==> src/rtl/seg7_control_if.sv <==
// seg7_control_if: segment patterns in, multiplexed anode/cathode lines out
interface seg7_control_if;
    logic [7:0] in3;
    logic [7:0] in2;
    logic [7:0] in1;
    logic [7:0] in0;
    logic [3:0] anodo;
    logic [7:0] catodo;
    modport master (output in3, in2, in1, in0, input anodo, catodo);
    modport slave (input in3, in2, in1, in0, output anodo, catodo);
endinterface

==> src/rtl/seg7_control.sv <==
// seg7_control: 4-digit time-multiplexed 7-segment driver; define SEG7_CONTROL_BLANK_EN to blank the last clock of each slot
module seg7_control #(
    parameter int REFRESH_DIV = 50000,
    parameter int CNT_W = 16
) (
    input logic clk,
    input logic rst,
    seg7_control_if.slave bus
);
    logic [CNT_W-1:0] cnt;
    logic [1:0] sel;
    logic last;
    logic [7:0] pat;
    logic [3:0] an_nxt;
    logic [7:0] cat_nxt;
    assign last = cnt == CNT_W'(REFRESH_DIV - 1);
    always_comb begin
        pat = sel == 2'd0 ? bus.in0 : sel == 2'd1 ? bus.in1 : sel == 2'd2 ? bus.in2 : bus.in3;
`ifdef SEG7_CONTROL_BLANK_EN
        an_nxt = last ? 4'b1111 : ~(4'b0001 << sel);
        cat_nxt = last ? 8'hFF : pat;
`else
        an_nxt = ~(4'b0001 << sel);
        cat_nxt = pat;
`endif
    end
    always_ff @(posedge clk or posedge rst) begin
        if (rst) begin
            cnt <= '0;
            sel <= 2'd0;
            bus.anodo <= 4'b1111;
            bus.catodo <= 8'hFF;
        end else begin
            cnt <= last ? '0 : cnt + 1'b1;
            sel <= last ? sel + 2'd1 : sel;
            bus.anodo <= an_nxt;
            bus.catodo <= cat_nxt;
        end
    end
endmodule

==> src/flat_wrapper.sv <==
// flat-port wrapper written by rule: the top's interface ports become plain ports
module seg7_control_flat 
#(
    parameter int REFRESH_DIV = 50000,
    parameter int CNT_W = 16
)
  (clk, rst, bus_in3, bus_in2, bus_in1, bus_in0, bus_anodo, bus_catodo);
  seg7_control_if bus_i ();
  input logic clk;
  input logic rst;
  input wire logic [$bits(bus_i.in3)-1:0] bus_in3;
  input wire logic [$bits(bus_i.in2)-1:0] bus_in2;
  input wire logic [$bits(bus_i.in1)-1:0] bus_in1;
  input wire logic [$bits(bus_i.in0)-1:0] bus_in0;
  output wire logic [$bits(bus_i.anodo)-1:0] bus_anodo;
  output wire logic [$bits(bus_i.catodo)-1:0] bus_catodo;
  assign bus_i.in3 = bus_in3;
  assign bus_i.in2 = bus_in2;
  assign bus_i.in1 = bus_in1;
  assign bus_i.in0 = bus_in0;
  assign bus_anodo = bus_i.anodo;
  assign bus_catodo = bus_i.catodo;
  seg7_control #(.REFRESH_DIV(REFRESH_DIV), .CNT_W(CNT_W)) u_core (.clk(clk), .rst(rst), .bus(bus_i));
endmodule
==> config.mk <==
export PLATFORM = ihp-sg13g2
export DESIGN_NAME = seg7_control_flat
export DESIGN_NICKNAME = d
export VERILOG_FILES = /design/src/rtl/seg7_control_if.sv /design/src/rtl/seg7_control.sv /design/src/flat_wrapper.sv
export SDC_FILE = /design/constraint.sdc
export NUM_CORES = 1
export LEC_CHECK = 0
export BUFFER_PORTS_ARGS = -buffer_cell sg13g2_buf_2
export CAP_MARGIN = 20
export CORE_UTILIZATION = 39
export CTS_CLUSTER_DIAMETER = 50
export DETAILED_ROUTE_END_ITERATION = 10
export PLACE_DENSITY_LB_ADDON = 0.25
export SLEW_MARGIN = 5
export SYNTH_ARGS = -nofsm -noshare
export SYNTH_HDL_FRONTEND = slang
export SYNTH_SLANG_ARGS = --single-unit
==> constraint.sdc <==
create_clock -name clk -period 1.2 [get_ports clk]
set_clock_uncertainty 0.15 [all_clocks]
set_input_delay 0.06 -clock clk [delete_from_list [all_inputs] [get_ports clk]]
set_output_delay 0.06 -clock clk [all_outputs]
set_load 0.005 [all_outputs]
==> results of run 1 <==
power breakdown:
part / switching [mW] / internal [mW]
clock network: 0.224 / 0.278
logic: 0.0432 / 0.108
registers: 0.00219 / 1.34
worst reg2reg max path: stages (launching register included):
cell,delay (ns)
dfrbpq_2,0.19
nand4_1,0.20
or4_1,0.25
nor4_1,0.15
xor2_1,0.13
state kept, by name (all words and copies together) (netlist names):
register           count
u_core.bus.anodo       4
u_core.bus.catodo      8
u_core.cnt            16
u_core.sel             2
routing by layer:
layer | up-vias | share of wire [%]
Metal5 | - | 0
Metal4 | 0 | 1.1
Metal3 | 20 | 36
Metal2 | 547 | 63
Metal1 | 667 | -
cells in the mapped netlist (all sizes together):
cell	n
buf	4
inv	28
mux4	8
nor3	3
and4	1
nor2	6
and2	1
or2	2
nand4	4
nand3	5
and3	1
nand2b	1
dfrbpq	30
or4	2
o21ai	2
nor2b	1
xnor2	12
xor2	3
nand2	5
nor4	4
final cells by class:
class	count	share of cell area (%)
clock buffer	9	3.33
clock inverter	2	0.278
inverter	28	3.89
multi-input combinational	61	23.5
sequential	30	37.6
timing repair buffer	109	31.4
per-stage QoR:
| stage | cell area (sq um) | utilization [%] | setup slack, ns | TNS, ns | cells |
|---|---|---|---|---|---|
| after floorplan | 2550 | - | 0.0456 | 0 | 123 |
| after global placement | 3130 | 48.9 | 0.0307 | 0 | 184 |
| after detailed placement | 3130 | 48.9 | 0.000850 | 0 | 184 |
| after CTS | 3810 | 59.6 | 0.0136 | 0 | 229 |
| after global routing | 3920 | 61.2 | -0.0491 | -0.353 | 239 |
| final | 3920 | 61.2 | 0.00669 | 0 | 239 |
logic make-up after synthesis:
| kind of cell | count (synthesis) |
|---|---|
| multiplexers | 8 |
| buffers and inverters | 32 |
| XOR/XNOR | 15 |
| AND/OR/NAND/NOR | 36 |
| AO/OA/AOI/OAI | 2 |
| flip-flops | 30 |
what timing repair did:
item,in CTS,in global routing
pin swaps,1,10
setup buffers,2,10
endpoints found under the setup margin,1,10
hold buffers,32,0
endpoints found under the hold margin,8,0
resized for setup,0,7
worst min-delay path by stage:
stage / from / to / slack [ns]
2_1_floorplan: u_core.bus.anodo[0] / bus_anodo[0] / 0.09
3_3_place_gp: u_core.cnt[13] / u_core.cnt[13] / 0.13
3_5_place_dp: u_core.cnt[13] / u_core.cnt[13] / 0.14
4_1_cts: rst / u_core.cnt[4] / 0.07
5_1_grt: rst / u_core.cnt[4] / 0.09
6_report: rst / u_core.cnt[4] / 0.08
cells in the final DEF (no fill, tap or decap):
cell / synthesis / layout
inv_1: 28 / 30
dlygate4sd3_1: 0 / 32
nand3_1: 5 / 5
nor2_1: 6 / 6
or4_1: 2 / 2
nor4_2: 1 / 3
nand2_1: 5 / 5
xnor2_1: 12 / 12
buf_8: 0 / 3
o21ai_1: 2 / 2
buf_1: 2 / 22
nand4_1: 4 / 4
buf_4: 0 / 10
dfrbpq_2: 0 / 1
buf_2: 2 / 51
and2_1: 1 / 1
and4_1: 1 / 1
dfrbpq_1: 30 / 29
or2_1: 2 / 2
xor2_1: 3 / 3
and3_1: 1 / 1
nor3_2: 1 / 1
nor3_1: 2 / 2
nor2b_1: 1 / 1
mux4_1: 8 / 8
nand2b_1: 1 / 1
nor4_1: 3 / 1
==> metrics.csv, run 1 <==
metric,value,unit
maxcap violations,0,
largest net degree at the start of global routing,9,
final wirelength,5540,um
max-fanout violation count,0,
relative slew slack,91.3,%
drc violations,0,
final hold slack,0.0755,ns
"Clk pin slew, worst setup/hold paths",0.04,ns
vias post-DR,1234,
setup violators final,0,
I/O pin total,46,
area added between synthesis and finish,53.3,%
Initial Utilization,39.9,%
Top Usage Layer GRT,Metal2,
Metal2 Usage GRT,16.8,%
area occupied by multi-input gates,922,sq um
tapcell count,0,
Mapped Nets,157,
detailed placement HPWL,3550,um
startpoint types,flop,
crit path kind,flop to flop,
fill count,301,
first-pass GRT wire length,8300,um
Mapped Avg Cell Area,20.8,sq um
Mapped Cells,123,
crit path from,u_core.cnt[14],
largest area contributor in the netlist,dfrbpq_1,
post-synthesis xor/xnor area fraction,8.52,%
Sequential Area,1470,sq um
Routed WL per cell,23.2,um
main combinational cell family by area after synthesis,simple AND/OR/NAND/NOR gates,
post-DR vias/cell,5.16,
gr ovfl total,0,
Metal2 WL,3500,um
grt Metal3 use,7.49,%
Peak VDD IR,4.33,mV
vias in the first global route,1277,
Chip Width,116,um
"FF+latch count, synth",30,
diode count,0,
layout cell share with drive strength beyond 1,28.9,%
post-synth top area share,57.5,%
Sinks on Clock Net,30,
Reg-to-Reg End,u_core.sel[1],
simple-gate share of the synthesized area,14.1,%
Pwr Density,509,nW/um^2
post-synthesis mux area share,11.9,%
CP Buf/Inv Count,0,
largest cells by area after synthesis,"dfrbpq_1, mux4_1, xnor2_1, inv_1, nand3_1",
Compound-Gate Fraction of Synth Area,0.710,%
Yosys cell types,23,
initial antenna violation count,0,
Global Route Metal4 Usage,0,%
"CP delay by family, top",simple AND/OR/NAND/NOR gates,
drt pass-1 iters,4,
core area,6400,sq um
die area,13400,sq um
status,"complete, no violations",
yosys warns,1,
CP arrival,1.14,ns
height of the die,116,um
Crit path depth,4,
"Clk Latency, worst-skew pair",0.22,ns
leakage power,189,nW
sequential area share after synthesis,57.5,%
Final Power,1.99,mW
Root Driver,buf_4,
GPL Wtd Cong,0.540,
Slew Limit Fails,0,
num rows,21,
peak fanout along the critical path,3,
Worst path max stage delay,0.25,ns
Worst Tran Pin Value,0.219,ns
initial DRC count,67,
depth of the most critical reg-to-reg path,4,
cells along the critical path,"nand4_1, or4_1, nor4_1, xor2_1",
H-tree level count,3,
Hold Crit Class,input port to async pin,
"Max stage delay cell, worst path",or4_1,
final hold vios,0,
final worst-path cycle share,99.4,%
fin nets,273,
maximum clock frequency,838,MHz
CTS Buf Count,9,
Routed Metal3 length,1980,um
CTS tree,done,
Worst Setup EP,u_core.sel[1],
Bufs on Longest Clock Path,2,
minimum clock period,1.19,ns
Tot GR Track Use,5.76,%
Reg2Reg Launch Point,u_core.cnt[14],
Critical Path End Type,flop,
Critical Path RT,1.15,ns
Routed Antenna Nets,0,
netlist area before placement,2550,sq um
Worst R2R Setup Slack,0.007,ns
unrepaired setup endpoints after global routing,true,
Routed Metal4 length,60,um
PortBufs,45,
No activity file was read; power rests on OpenSTA's default activity.
==> run 2: changes to the inputs <==
--- a/config.mk
+++ b/config.mk
@@ -13,2 +13,3 @@
 export PLACE_DENSITY_LB_ADDON = 0.25
+export RECOVER_POWER = 100
 export SLEW_MARGIN = 5
==> constraint.sdc (replaced) <==
create_clock -name clk -period 1.2 [get_ports clk]
set_clock_uncertainty 0.15 [all_clocks]
set_input_delay 0.12 -clock clk [delete_from_list [all_inputs] [get_ports clk]]
set_output_delay 0.12 -clock clk [all_outputs]
set_load 0.005 [all_outputs]
==> metrics.csv, run 2 (synthesis results as in run 1) <==
metric,value,unit,change
peak fanout along the critical path,3,,unchanged
maxcap violations,0,,unchanged
Top Usage Layer GRT,Metal2,,
area added between synthesis and finish,33.3,%,
initial DRC count,55,,-18%
status,"complete, no violations",,
PortBufs,45,,unchanged
Pwr Density,566,nW/um^2,+11%
drc violations,0,,unchanged
part of the power in registers,69.5,%,+2.3 points
Critical Path RT,1.15,ns,about the same
cell-internal power,1.67,mW,-3.2%
most frequent cells in the layout,"buf_2, buf_1, inv_1",,
Chip Width,116,um,unchanged
layout cell share with drive strength beyond 1,25.5,%,-3.4 points
die area,13400,sq um,unchanged
Metal2 Usage GRT,13.3,%,-3.5 points
fill count,358,,+19%
"Clk Latency, worst-skew pair",0.22,ns,about the same
first-pass GRT wire length,7030,um,-15%
Bufs on Longest Clock Path,2,,unchanged
"Worst Setup Slack, final",0.0208,ns,+0.0141 ns
vias post-DR,1110,,-10%
leakage power,205,nW,+8.1%
maximum clock frequency,848,MHz,+1.2%
biggest regs,"u_core.cnt (16), u_core.bus.catodo (8), u_core.bus.anodo (4)",,
num rows,21,,unchanged
Hold Crit Class,input port to flop,,
Sw Ratio,13.4,%,-0.15 points
gr ovfl total,0,,unchanged
Initial Utilization,39.9,%,unchanged
final worst-path cycle share,98.3,%,-1.2 points
unrepaired setup endpoints after global routing,true,,
max-fanout violation count,0,,unchanged
"Clk pin slew, worst setup/hold paths",0.04,ns,about the same
I/O pin total,46,,unchanged
initial antenna violation count,0,,unchanged
"commonest non-fill, non-tap cell in the layout",buf_2,,
Worst R2R Setup Slack,0.02,ns,about the same
CTS Buf Count,9,,unchanged
post-route design area,3410,sq um,-13%
post-DR vias/cell,5.24,,+1.4%
final hold vios,0,,unchanged
Routed WL per cell,22.2,um,-4.0%
vias in the first global route,1117,,-13%
Worst Tran Pin Value,0.228,ns,+0.00891 ns
Root Driver,buf_4,,
Peak VDD IR,4.16,mV,-4.0%
Critical Path End Type,flop,,
grt Metal3 use,7.00,%,-0.50 points
final wirelength,4710,um,-15%
height of the die,116,um,unchanged
Placed Area,3130,sq um,unchanged
H-tree level count,3,,unchanged
core area,6400,sq um,unchanged
fin nets,246,,-9.9%
dpl ws,0.000850,ns,unchanged
drt pass-1 iters,8,,+4
Tot GR Track Use,4.87,%,-0.89 points
largest net degree at the start of global routing,9,,unchanged
GPL Wtd Cong,0.540,,unchanged
tapcell count,0,,unchanged
CP arrival,1.13,ns,about the same
Global Route Metal4 Usage,0,%,unchanged
Slew Limit Fails,0,,unchanged
net switching power,0.258,mW,-4.4%
crit path kind,flop to flop,,
diode count,0,,unchanged
Clock power frac,26.1,%,+0.9 points
max reg flops,16,,unchanged
setup violators final,0,,unchanged
minimum clock period,1.18,ns,-0.0141 ns
Sinks on Clock Net,30,,unchanged
Routed Antenna Nets,0,,unchanged
largest register by flop count,u_core.cnt,,
CTS tree,done,,
combinational power share,4.4,%,-3.2 points
detailed placement HPWL,3550,um,unchanged
startpoint types,flop,,
relative slew slack,90.9,%,-0.36 points
==> run 2: cell count changes in the layout (fill, tap and decap cells not counted) <==
cell           delta
buf_1            +15
dlygate4sd3_1    -27
buf_8             -3
buf_2            -12
==> run 2: path summary, 6_finish.rpt <==
check	from	end	depth (start not counted)
worst max register to register	u_core.cnt[14]	u_core.sel[1]	4
max in group asynchronous	rst	u_core.bus.anodo[3]	4
worst min register to register	u_core.cnt[13]	u_core.cnt[13]	1
worst max-delay path	u_core.cnt[14]	u_core.sel[1]	4
min in group asynchronous	rst	u_core.cnt[7]	2
worst min-delay path	bus_in2[2]	u_core.bus.catodo[2]	3
==> run 2: layout make-up <==
class,instances,area (sq um),area share [%]
Clock buffer,9,131,3.84
Clock inverter,2,10.9,0.320
Multi-Input combinational cell,61,922,27.1
Inverter,28,152,4.48
Timing Repair Buffer,82,719,21.1
Sequential cell,30,1470,43.2
==> run 2: what timing repair did <==
item | in CTS | in global routing
resized for setup | 0 | 7
setup endpoints to repair | 1 | 10
pin swaps | 1 | 10
hold buffers | 0 | 5
setup buffers | 2 | 10
hold endpoints to repair | 0 | 4
==> run 2: stage by stage <==
| stage | hold slack, ns | total power, mW | cells | utilization (%) | TNS [ns] |
|---|---|---|---|---|---|
| 2_1_floorplan | 0.119 | 1.38 | 123 | - | 0 |
| 3_3_place_gp | 0.131 | 1.43 | 184 | 48.9 | 0 |
| 3_5_place_dp | 0.140 | 1.44 | 184 | 48.9 | 0 |
| 4_1_cts | 0.00154 | 1.94 | 197 | 51.4 | 0 |
| 5_1_grt | 0.00236 | 2.00 | 212 | 53.2 | -0.356 |
| 6_report | 0.0115 | 1.93 | 212 | 53.2 | 0 |
==> run 2: worst max-delay path, stage by stage, from the launching register on <==
cell and delay (ns):
dfrbpq_2 0.19, nand4_1 0.18, or4_1 0.25, nor4_1 0.15
xor2_1 0.13
==> run 2: metal layers <==
layer / share of wire, % / wire length (um) / up-vias
Metal1: - / - / 613
Metal2: 60 / 2830 / 483
Metal3: 39 / 1840 / 14
Metal4: 0.83 / 39 / 0
Metal5: 0 / 0 / -
==> run 2: power groups by stage <==
stage | registers (mW) | clock network (mW) | logic, mW
final | 1.34 | 0.503 | 0.0852
after CTS | 1.34 | 0.519 | 0.0855
after detailed placement | 1.35 | 0 | 0.0847
after global placement | 1.35 | 0 | 0.0824
after global routing | 1.34 | 0.565 | 0.0938
after floorplan | 1.35 | 0 | 0.0262
==> run 3: changes to the inputs <==
- GPL_TIMING_DRIVEN: default -> 0
- PLACE_DENSITY: default -> 0.66
- PLACE_DENSITY_LB_ADDON: 0.25 -> default
==> metrics.csv, run 3 (synthesis results as in run 1) <==
metric,value,unit,change
largest register by flop count,u_core.cnt,,
layout cell share with drive strength beyond 1,30.5,%,+5.0 points
initial antenna violation count,0,,unchanged
I/O pin total,46,,unchanged
leakage power,203,nW,-0.82%
hold depth,3,,unchanged
vias in the first global route,1135,,+1.6%
Worst R2R Setup Slack,-0.03,ns,-0.05 ns
CP arrival,1.18,ns,+0.05 ns
net switching power,0.263,mW,+2.0%
combinational power share,4.7,%,+0.3 points
detailed placement HPWL,3520,um,-0.75%
final wirelength,4910,um,+4.1%
Sinks on Clock Net,30,,unchanged
Slew Limit Fails,0,,unchanged
Root Driver,buf_4,,
maximum clock frequency,812,MHz,-4.2%
H-tree level count,3,,unchanged
Routed Antenna Nets,0,,unchanged
Clock power frac,26.1,%,about the same
core area,6400,sq um,unchanged
max reg flops,16,,unchanged
"Clk pin slew, worst setup/hold paths",0.04,ns,about the same
relative slew slack,90.6,%,-0.35 points
Initial Utilization,39.9,%,unchanged
"commonest non-fill, non-tap cell in the layout",buf_1,,
failing checks,negative setup slack,,
height of the die,116,um,unchanged
startpoint types,flop,,
Metal2 WL,2960,um,+4.7%
Critical Path RT,1.15,ns,about the same
Routed Metal4 length,42,um,+7.7%
depth of the most critical reg-to-reg path,5,,+1
Chip Width,116,um,unchanged
area occupied by multi-input gates,925,sq um,+0.39%
Pwr Density,562,nW/um^2,-0.63%
Routed WL per cell,23.0,um,+3.6%
"Worst Setup Slack, final",-0.0311,ns,-0.0519 ns
crit path kind,flop to flop,,
Worst Tran Pin Value,0.237,ns,+0.00879 ns
Reg-to-Reg End,u_core.sel[1],,
tapcell count,0,,unchanged
Sw Ratio,13.6,%,+0.19 points
Tot GR Track Use,5.05,%,+0.17 points
diode count,0,,unchanged
"Clk Latency, worst-skew pair",0.22,ns,about the same
CTS Buf Count,9,,unchanged
fill count,361,,+0.84%
vias post-DR,1117,,+0.63%
initial DRC count,43,,-22%
part of the power in registers,69.2,%,-0.3 points
drt pass-1 iters,4,,-4
most frequent cells in the layout,"buf_1, buf_2, inv_1",,
cell-internal power,1.68,mW,+0.42%
Hold Crit Class,input port to flop,,
final worst-path cycle share,103,%,+4.3 points
minimum clock period,1.23,ns,+0.0519 ns
drc violations,0,,unchanged
max-fanout violation count,0,,unchanged
Worst Hold Launch,bus_in3[6],,
Routed Metal3 length,1900,um,+3.0%
Bufs on Longest Clock Path,2,,unchanged
fin nets,247,,+0.41%
Reg2Reg Launch Point,u_core.cnt[5],,
Critical Path End Type,flop,,
CTS tree,done,,
peak fanout along the critical path,2,,-1
GPL Wtd Cong,0.540,,about the same
gr ovfl total,0,,unchanged
unrepaired setup endpoints after global routing,true,,
die area,13400,sq um,unchanged
biggest regs,"u_core.cnt (16), u_core.bus.catodo (8), u_core.bus.anodo (4)",,
final hold vios,0,,unchanged
first-pass GRT wire length,7260,um,+3.2%
Final Power,1.94,mW,+0.64%
largest net degree at the start of global routing,9,,unchanged
PortBufs,45,,unchanged
maxcap violations,0,,unchanged
post-DR vias/cell,5.24,,+0.16%
setup violators final,5,,+5
area added between synthesis and finish,35.0,%,
dpl ws,-0.110,ns,-0.111 ns
Peak VDD IR,2.20,mV,-47%
hold endpoint,u_core.bus.catodo[6],,
num rows,21,,unchanged
Sequential Area,1490,sq um,+1.2%
status,finished with violations,,
-- run 3: cell count changes in the layout (fill, tap and decap cells not counted), moves of 2 or more --
cell           before  now
buf_2              39   37
dfrbpq_1           29   19
dfrbpq_2            1   11
dlygate4sd3_1       5    7
nor2_1              6    3
nor2_2              0    3
-- run 3: layout make-up --
class | instances | area share, %
clock inverter | 2 | 0.316
timing repair buffer | 79 | 20.5
sequential | 30 | 43.2
multi-input combinational | 61 | 26.8
clock buffer | 9 | 3.79
buffer | 4 | 0.947
inverter | 28 | 4.42
-- run 3: worst max-delay path, cell delays in order (launching register included) --
cell      delay (ns)
dfrbpq_2        0.19
or4_1           0.19
or4_1           0.23
buf_1           0.10
nor4_2          0.12
xor2_1          0.13
-- run 3: per-stage QoR --
stage          hold WS [ns]  TNS, ns  area (sq um)  cells  util (%)
6_report             0.0110   -0.110          3450    213      53.9
5_1_grt           0.0000696   -0.399          3450    213      53.9
4_1_cts             0.00238  -0.0356          3270    196      51.0
3_5_place_dp          0.138   -0.779          3010    175      47.1
3_3_place_gp          0.132    -1.37          2960    168      46.3
2_1_floorplan         0.119        0          2550    123         -
-- run 3: layer usage --
metal   track usage [%]  vias up  part of all wire (%)
Metal3             7.39       15                    39
Metal2             13.6      484                    60
Metal1                -      618                     -
Metal4                0        0                  0.86
Metal5                0        -                     0
-- run 3: worst max-delay path by stage --
stage                   startpoint       endpoint  slack (ns)  cells after the start
finish               u_core.cnt[5]  u_core.sel[1]       -0.03                      5
global route        u_core.cnt[11]  u_core.sel[1]       -0.08                      5
CTS                 u_core.cnt[14]  u_core.cnt[9]       -0.02                      5
detailed placement   u_core.cnt[5]  u_core.sel[0]       -0.11                      4
global placement     u_core.cnt[5]  u_core.sel[0]       -0.09                      4
floorplan            u_core.cnt[5]  u_core.sel[0]        0.05                      4
-- run 3: power groups by stage --
stage | Sequential [mW] | Clock [mW] | Combinational [mW]
detailed placement | 1.35 | 0 | 0.0799
CTS | 1.34 | 0.519 | 0.0844
floorplan | 1.35 | 0 | 0.0262
global placement | 1.35 | 0 | 0.0741
global route | 1.34 | 0.577 | 0.0992
finish | 1.34 | 0.507 | 0.0903
-- run 3: timing repair --
| action | 4_1_cts | 5_1_grt |
|---|---|---|
| hold buffers | 2 | 5 |
| hold endpoints to repair | 1 | 4 |
| pin swaps | 4 | 11 |
| endpoints found under the setup margin | 14 | 11 |
| gates resized for setup | 8 | 12 |
| setup buffers | 8 | 12 |
| gates cloned | 0 | 0 |
